$ cat src/rtl/his_builder_peak_multi.sv
// Per-pixel dToF histogram builder with a running peak search and per-frame peak readout.
// Optional HIS_OVERFLOW_FLAG_EN adds a peakOvf output reporting per-pixel bin saturation.
module his_builder_peak_multi #(
  parameter int DATA_W    = 10,
  parameter int BIN_W     = 6,
  parameter int CNT_W     = 8,
  parameter int PIXEL_NUM = 3,
  parameter int SAMP_NUM  = 2,
  parameter int ACQ_NUM   = 2,
  parameter int PIX_W     = (PIXEL_NUM > 1) ? $clog2(PIXEL_NUM) : 1
) (
  input  logic              clk,
  input  logic              res,
  input  logic              wrEn,
  input  logic [DATA_W-1:0] data,
  output logic              ready,
  output logic              peakValid,
  output logic [PIX_W-1:0]  peakPix,
  output logic [BIN_W-1:0]  peakBin,
  output logic [CNT_W-1:0]  peakCnt,
`ifdef HIS_OVERFLOW_FLAG_EN
  output logic              peakOvf,
`endif
  output logic              peakLast
);

  localparam int ADDR_W = PIX_W + BIN_W;
  localparam int DEPTH  = PIXEL_NUM << BIN_W;
  localparam int SAMP_W = (SAMP_NUM > 1) ? $clog2(SAMP_NUM) : 1;
  localparam int ACQ_W  = (ACQ_NUM > 1) ? $clog2(ACQ_NUM) : 1;
  localparam logic [ADDR_W-1:0] LAST_ADDR = ADDR_W'(DEPTH - 1);
  localparam logic [SAMP_W-1:0] LAST_SAMP = SAMP_W'(SAMP_NUM - 1);
  localparam logic [PIX_W-1:0]  LAST_PIX  = PIX_W'(PIXEL_NUM - 1);
  localparam logic [ACQ_W-1:0]  LAST_ACQ  = ACQ_W'(ACQ_NUM - 1);
  localparam logic [CNT_W-1:0]  CNT_MAX   = {CNT_W{1'b1}};

  typedef enum logic [1:0] {CLEAR, ACCUM, DRAIN, READOUT} stateT;

  stateT             state;
  logic [CNT_W-1:0]  mem [DEPTH];
  logic [ADDR_W-1:0] clrAddr;
  logic [SAMP_W-1:0] sampCnt;
  logic [PIX_W-1:0]  pixCnt;
  logic [ACQ_W-1:0]  acqCnt;
  logic              drainCnt;
  logic [PIX_W-1:0]  rdPix;
  logic [PIX_W-1:0]  nxtPix;
  logic              s1Valid;
  logic [ADDR_W-1:0] s1Addr;
  logic [PIX_W-1:0]  s1Pix;
  logic [BIN_W-1:0]  s1Bin;
  logic [CNT_W-1:0]  s1Old;
  logic [CNT_W-1:0]  s1New;
  logic [BIN_W-1:0]  sampBin;
  logic [ADDR_W-1:0] wrAddr;
  logic [CNT_W-1:0]  peakCntR [PIXEL_NUM];
  logic [BIN_W-1:0]  peakBinR [PIXEL_NUM];
`ifdef HIS_OVERFLOW_FLAG_EN
  logic              ovfR [PIXEL_NUM];
`endif
  logic              unusedLowBits;

  assign sampBin       = data[DATA_W-1 -: BIN_W];
  assign unusedLowBits = ^data[DATA_W-BIN_W-1:0];
  assign wrAddr        = {pixCnt, sampBin};
  assign nxtPix        = rdPix + 1'b1;
  assign s1New         = (s1Old == CNT_MAX) ? s1Old : s1Old + 1'b1;

  // Histogram RAM: clear sweep or S1 write-back; the read bypasses a same-address write in flight.
  always_ff @(posedge clk) begin
    if (state == CLEAR)
      mem[clrAddr] <= '0;
    else if (s1Valid)
      mem[s1Addr] <= s1New;
    s1Old <= (s1Valid && (s1Addr == wrAddr)) ? s1New : mem[wrAddr];
  end

  // Frame sequencing, S1 peak tracking and registered readout.
  always_ff @(posedge clk) begin
    if (res) begin
      state     <= CLEAR;
      clrAddr   <= '0;
      sampCnt   <= '0;
      pixCnt    <= '0;
      acqCnt    <= '0;
      drainCnt  <= 1'b0;
      rdPix     <= '0;
      s1Valid   <= 1'b0;
      s1Addr    <= '0;
      s1Pix     <= '0;
      s1Bin     <= '0;
      ready     <= 1'b0;
      peakValid <= 1'b0;
      peakPix   <= '0;
      peakBin   <= '0;
      peakCnt   <= '0;
      peakLast  <= 1'b0;
`ifdef HIS_OVERFLOW_FLAG_EN
      peakOvf   <= 1'b0;
`endif
      for (int i = 0; i < PIXEL_NUM; i++) begin
        peakCntR[i] <= '0;
        peakBinR[i] <= '0;
`ifdef HIS_OVERFLOW_FLAG_EN
        ovfR[i]     <= 1'b0;
`endif
      end
    end else begin
      s1Valid <= 1'b0;
      // Strict compare keeps the bin that reached a tied count first.
      if (s1Valid) begin
        if (s1New > peakCntR[s1Pix]) begin
          peakCntR[s1Pix] <= s1New;
          peakBinR[s1Pix] <= s1Bin;
        end
`ifdef HIS_OVERFLOW_FLAG_EN
        if (s1New == CNT_MAX) ovfR[s1Pix] <= 1'b1;
`endif
      end
      case (state)
        CLEAR: begin
          clrAddr <= clrAddr + 1'b1;
          for (int i = 0; i < PIXEL_NUM; i++) begin
            peakCntR[i] <= '0;
            peakBinR[i] <= '0;
`ifdef HIS_OVERFLOW_FLAG_EN
            ovfR[i]     <= 1'b0;
`endif
          end
          if (clrAddr == LAST_ADDR) begin
            clrAddr <= '0;
            state   <= ACCUM;
            ready   <= 1'b1;
          end
        end
        ACCUM: begin
          if (wrEn) begin
            s1Valid <= 1'b1;
            s1Addr  <= wrAddr;
            s1Pix   <= pixCnt;
            s1Bin   <= sampBin;
            if (sampCnt == LAST_SAMP) begin
              sampCnt <= '0;
              if (pixCnt == LAST_PIX) begin
                pixCnt <= '0;
                if (acqCnt == LAST_ACQ) begin
                  acqCnt   <= '0;
                  state    <= DRAIN;
                  ready    <= 1'b0;
                  drainCnt <= 1'b0;
                end else begin
                  acqCnt <= acqCnt + 1'b1;
                end
              end else begin
                pixCnt <= pixCnt + 1'b1;
              end
            end else begin
              sampCnt <= sampCnt + 1'b1;
            end
          end
        end
        DRAIN: begin
          drainCnt <= 1'b1;
          if (drainCnt) begin
            state     <= READOUT;
            rdPix     <= '0;
            peakValid <= 1'b1;
            peakPix   <= '0;
            peakBin   <= peakBinR[0];
            peakCnt   <= peakCntR[0];
            peakLast  <= (PIXEL_NUM == 1);
`ifdef HIS_OVERFLOW_FLAG_EN
            peakOvf   <= ovfR[0];
`endif
          end
        end
        READOUT: begin
          if (rdPix == LAST_PIX) begin
            peakValid <= 1'b0;
            peakLast  <= 1'b0;
`ifdef HIS_OVERFLOW_FLAG_EN
            peakOvf   <= 1'b0;
`endif
            state     <= CLEAR;
          end else begin
            rdPix     <= nxtPix;
            peakPix   <= nxtPix;
            peakBin   <= peakBinR[nxtPix];
            peakCnt   <= peakCntR[nxtPix];
            peakLast  <= (nxtPix == LAST_PIX);
`ifdef HIS_OVERFLOW_FLAG_EN
            peakOvf   <= ovfR[nxtPix];
`endif
          end
        end
        default: state <= CLEAR;
      endcase
    end
  end

endmodule

$ cat config.mk
export PLATFORM = asap7
export DESIGN_NAME = his_builder_peak_multi
export DESIGN_NICKNAME = d
export VERILOG_FILES = /design/src/rtl/his_builder_peak_multi.sv
export SDC_FILE = /design/constraint.sdc
export NUM_CORES = 2
export LEC_CHECK = 0
export ABC_CLOCK_PERIOD_IN_PS = 780
export BUFFER_PORTS_ARGS = -buffer_cell BUFx2_ASAP7_75t_R
export CORE_ASPECT_RATIO = 1.1
export CORE_MARGIN = 1
export CORE_UTILIZATION = 50
export CORNER = WC
export DETAILED_ROUTE_END_ITERATION = 10
export PLACE_DENSITY_LB_ADDON = 0.2
export SLEW_MARGIN = 20
export SYNTH_ARGS = -nofsm -noshare
export SYNTH_HDL_FRONTEND = slang
export SYNTH_SLANG_ARGS = --single-unit
$ cat constraint.sdc
# times in ps, capacitances in fF
create_clock -name clk -period 780 [get_ports clk]
set_input_delay 78 -clock clk [delete_from_list [all_inputs] [get_ports clk]]
set_output_delay 78 -clock clk [all_outputs]
set_load 2 [all_outputs]
# Word level (Yosys, flattened, before mapping)
# Memories as Yosys holds them, arrays and structs flattened. A register that Yosys moved wholly into a read port is not among the register bits.
# Index checks and enable logic that the tools add are counted.
# totals
ff_bits	59
mem_bits_rw	1578
memories	3
output_inout_bits	19
wordCells	152
inputBits	13
# classes
addsub	6
n_eq_ne	23
mux	61
bitwise	25
reduce_logical	16
magnitude_cmp	1
# memory_table
memory	depth	width	read_ports	rd_ports_with_merged_regs	write_ports	line_no	text
mem	192	8	1	0	1	40	logic [CNT_W-1:0] mem [DEPTH];
peakCntR	3	8	3	1	4	56	logic [CNT_W-1:0] peakCntR [PIXEL_NUM];
peakBinR	3	6	2	0	4	57	logic [BIN_W-1:0] peakBinR [PIXEL_NUM];
# ops
operator	count
2-to-1 mux 8 bit	10
2-to-1 mux 6 bit	5
2-to-1 mux 1 bit	26
2-to-1 mux 2 bit	12
equality test 2 bit, second input constant	11
adder 8 x 1 -> 8 bit, second input constant	2
equality test 8 bit, second input constant	2
one-hot mux 8 bit (2 select lines)	1
!= test 2 bit, second input constant	7
AND 1 bit	12
one-hot mux 6 bit (2 select lines)	1
AND reduction 3 bit	3
equality test 8 bit	1
greater-than comparator 8 bit	1
one-hot mux 1 bit (2 select lines)	4
one-hot mux 2 bit (4 select lines)	1
OR reduction 8 bit	1
NOT 1 bit	7
AND reduction 7 bit	1
bitwise OR 1 bit	6
AND reduction 6 bit	1
nonzero test 2 bit	3
AND reduction 5 bit	1
adder 2 x 1 -> 2 bit, second input constant	2
9 further kinds	11

# Longest topological paths before layout
# logic_depth
ltp_word	10
mapped_depth	14
depth_no_buf	9

# Worst setup path before layout
# Ideal clock, no wire load.
# synth_timing
path_kind	register to register
start	reg s1Old[1]
end	mem peakCntR[3][1]
required_time_ps	751.4
setup_ps	28.6
path_buffers	5
synth_period_minus_slack_ps	755.5
t_arrival_ps	726.9
path_stages_with_launch	15
slack_ps	24.5
cell_sequence	DFFHQNx1 -> BUFx6f -> OR5x1 -> BUFx3 -> OR3x1 -> OA21x2 -> BUFx6f -> XNOR2x1 -> OR5x1 -> OR3x1 -> AOI221x1 -> BUFx6f -> BUFx4f -> AO21x1 -> OA21x2
# synth_rtl
element	line_no	text
start: declaration	52	logic [CNT_W-1:0] s1Old;
start signal: assignment	75	s1Old <= (s1Valid && (s1Addr == wrAddr)) ? s1New : mem[wrAddr];
end: declaration	56	

==> impl_results.md <==
- N_diodes: 0
- Clk slew on worst S/H paths: ~21 ps
- Worst Hold Margin: approximately 31 ps
- Setup crit end kind: flip-flop
- Unrepaired setup endpoints after global routing: false
- Nets: 9061
- GRT Total Usage: between 10% and 20%
- Pwr Total: between 4 and 5 mW
- TritonCTS Buffers: between 90 and 100
- Max-cap violations: 0
- CP max stage cell: DFFHQNx1
- Die X: 47.6 um
- Status: complete, no violations
- Peak supply drop: ~2300 uV
- Hold/Removal Path Class: input pin to flip-flop
- Initial DRC count: roughly 1900
- Synthesis-stage register bit count: ~1600
- Part of the Yosys area used for sequential elements: a little over two fifths
- Synth cell types: 41
- Synthesized cell area: 1140 um2
- Pwr per Cell Area: just under 4000 nW/um2
- Skew-Pair Late Insertion Delay: 144 ps
- Average cell area after synthesis: ~0.12 um2
- Fin crit share: between 90% and 100%
- Top_reg_cell synth: DFFHQNx1
- Starting Density: between 50 and 60%
- Port bufs: 27
- Clk sinks: roughly 1600
- Post-route ant nets: 0
- CP required: 909 ps
- Final setup TNS: 0 ps
- Synth top area cells: DFFHQNx1 42%, AO21x1 13%, NOR2x1 13%
- End-of-flow core utilization: a little over half
- Skew final: ~19 ps
- Worst slack, placed: 33.1 ps
- Post-CTS Setup Bufs: 0
- Fraction of layout cells with a size suffix above 1: between 15 and 20%
- Fin. Hold Viols: 0
- Core Region: around 2300 um2
- Synth area leader: DFFHQNx1
- Net Count, Synth: 9403
- DP HPWL: between 15000 and 20000 um
- Crit path cell chain: OR5x1, OR3x1, OA21x2, XNOR2x1, OR5x1, OR3x1, AOI221x1, BUFx6f, NAND2x2, OA21x2
- Arr. time, crit path: approximately 870 ps
- CP Max Fanout: between 50 and 60
- Area occupied by multi-input gates: 564 um2
- Total wire length: approximately 26000 um
- Die height: ~52 um
- Minimum clock period: between 700 and 800 ps
- Root Buffer: BUFx16f
- Slowest cell delay on critical path: between 90 and 100 ps
- Crit start category: flip-flop
- Max clock buf depth: 3
- Worst slew margin: around 24%
- Number of global-route vias before repair: 67029
- FF+latch area: 479 um2
- Yosys warning count: 1
- DR vias/cell: ~8.1
- Drt drc: 0
- CTS tree: built
- Fmax: ~1.4 GHz
- WL per Instance: approximately 2.7 um
- Drt pass-1 iters: 5
- Slew @ Worst Pin: around 240 ps
- Pins Over Slew Limit: 0
- Largest net degree at the start of global routing: roughly 80
- Area Overhead vs Synth: 3.50%
- Final setup viols: 0
- Ys async rst share: 0%
- I/O pin cnt: 32
- Total grt overflow: 0
- Routed via count: just under 80000
- Die area: approximately 2500 um2
- Row count: between 150 and 200
- H-Tree Depth: 3
- Filler cells: between 10000 and 15000
- Final Wtd Congestion: 0.588
- Setup slack after layout: between 40 and 50 ps
- First-pass GRT wire length: roughly 38000 um
- Top-area cell type share of the netlist area: roughly two fifths
- Pleak: ~15000 nW
- CP Class: flip-flop to flip-flop
- Post-synthesis cell count: roughly 9400
-- worst max-delay path, delay by kind of cell (launching register included) --
family | cells | cell delay (ps)
xor+xnor | 1 | 39
flops | 1 | 95
simple gates | 5 | 355
compound gates | 3 | 150
buf+inv | 1 | 75
-- layout make-up --
class | count | share of cell area [%]
Tap cell | 463 | 1.14
Inverter | 786 | 2.92
Clock inverter | 11 | 0.0777
Sequential cell | 1644 | 40.5
Timing Repair Buffer | 455 | 3.41
Clock buffer | 154 | 4.25
Multi-Input combinational cell | 6070 | 47.7
-- through the flow --
stage,cells,area (um2)
global route,9583,1180
detailed placement,9414,1130
finish,9583,1180
global placement,9412,1130
CTS,9583,1180
floorplan,9390,1140
-- sequential cells by signal, indices dropped and copies added, names as in the netlist, 6 cells and up, named ones only --
register,flops
mem,1536
peakCntR,32
peakBinR,23
clrAddr,8
peakCnt,8
s1Addr,8
s1Old,8
peakBin,6
-- worst paths after layout --
path                                startpoint        endpoint  slack [ps]  cells past startpoint
worst max-delay path                  s1Old[3]  peakCntR[3][2]          42                     10
worst min-delay path                   data[9]       s1Addr[5]          31                      2
worst max register to register        s1Old[3]  peakCntR[3][2]          42                     10
worst min register to register  peakBinR[3][0]  peakBinR[3][0]          79                      1
-- cells by family after synthesis --
group,Yosys count,share of synthesized area (%)
DFF,1644,41.9
and+or+nand+nor,3365,25.9
AOI/OAI and AO/OA,2689,23.2
xor gates and xnor gates,16,0.226
buffers and inverters,1676,8.73
-- layer usage --
layer	wire, um	track usage (%)
M6	1	0
M5	450	1.79
M4	2360	1.83
M3	13100	26.2
M7	24	0.0931
M2	10100	29.2
-- report_power, final --
part | internal (mW) | switching, mW | total (mW)
logic | 0.274 | 0.341 | 0.624
clock network | 1.12 | 0.688 | 1.81
registers | 2.12 | 0.0653 | 2.19
total | 3.52 | 1.09 | 4.63
-- what timing repair did --
| item | CTS | global route |
|---|---|---|
| resized for setup | 0 | 1 |
| setup endpoints to repair | 0 | 3 |
| hold buffers | 4 | 0 |
| endpoints found under the hold margin | 9 | 0 |
-- cells in the mapped netlist, types with 3 or more instances --
cell type	count
NAND2x1	790
INVx1	786
XOR2x2	5
AO31x2	4
OAI22x1	11
AND3x1	244
AND4x1	59
DFFHQNx1	1644
AOI21x1	18
AO32x1	7
AO33x2	3
OR3x1	424
OA21x2	54
BUFx6f	5
BUFx2	882
OA211x2	786
AO21x1	1731
OA22x2	10
AO221x1	4
AOI211x1	14
XNOR2x2	10
NOR2x1	1692
OR4x1	13
OR2x2	29
OAI21x1	37
AND2x2	106
-- placed cells by master, fill, tap and decap left out, types with 18 or more instances in the layout --
cell type | netlist | layout
NAND2x1 | 790 | 790
OA211x2 | 786 | 786
AND3x1 | 244 | 244
BUFx2 | 882 | 319
INVx1 | 786 | 780
BUFx3 | 1 | 54
OR3x1 | 424 | 424
OAI21x1 | 37 | 37
AND2x2 | 106 | 106
OA21x2 | 54 | 54
BUFx24 | 0 | 91
BUFx5 | 0 | 25
NOR2x1 | 1692 | 1692
BUFx10 | 0 | 22
AO21x1 | 1731 | 1730
AOI21x1 | 18 | 18
BUFx6f | 5 | 66
DFFHQNx1 | 1644 | 1643
AND4x1 | 59 | 59
BUFx4f | 2 | 19
OR2x2 | 29 | 29
No activity file was read; power rests on OpenSTA's default activity.
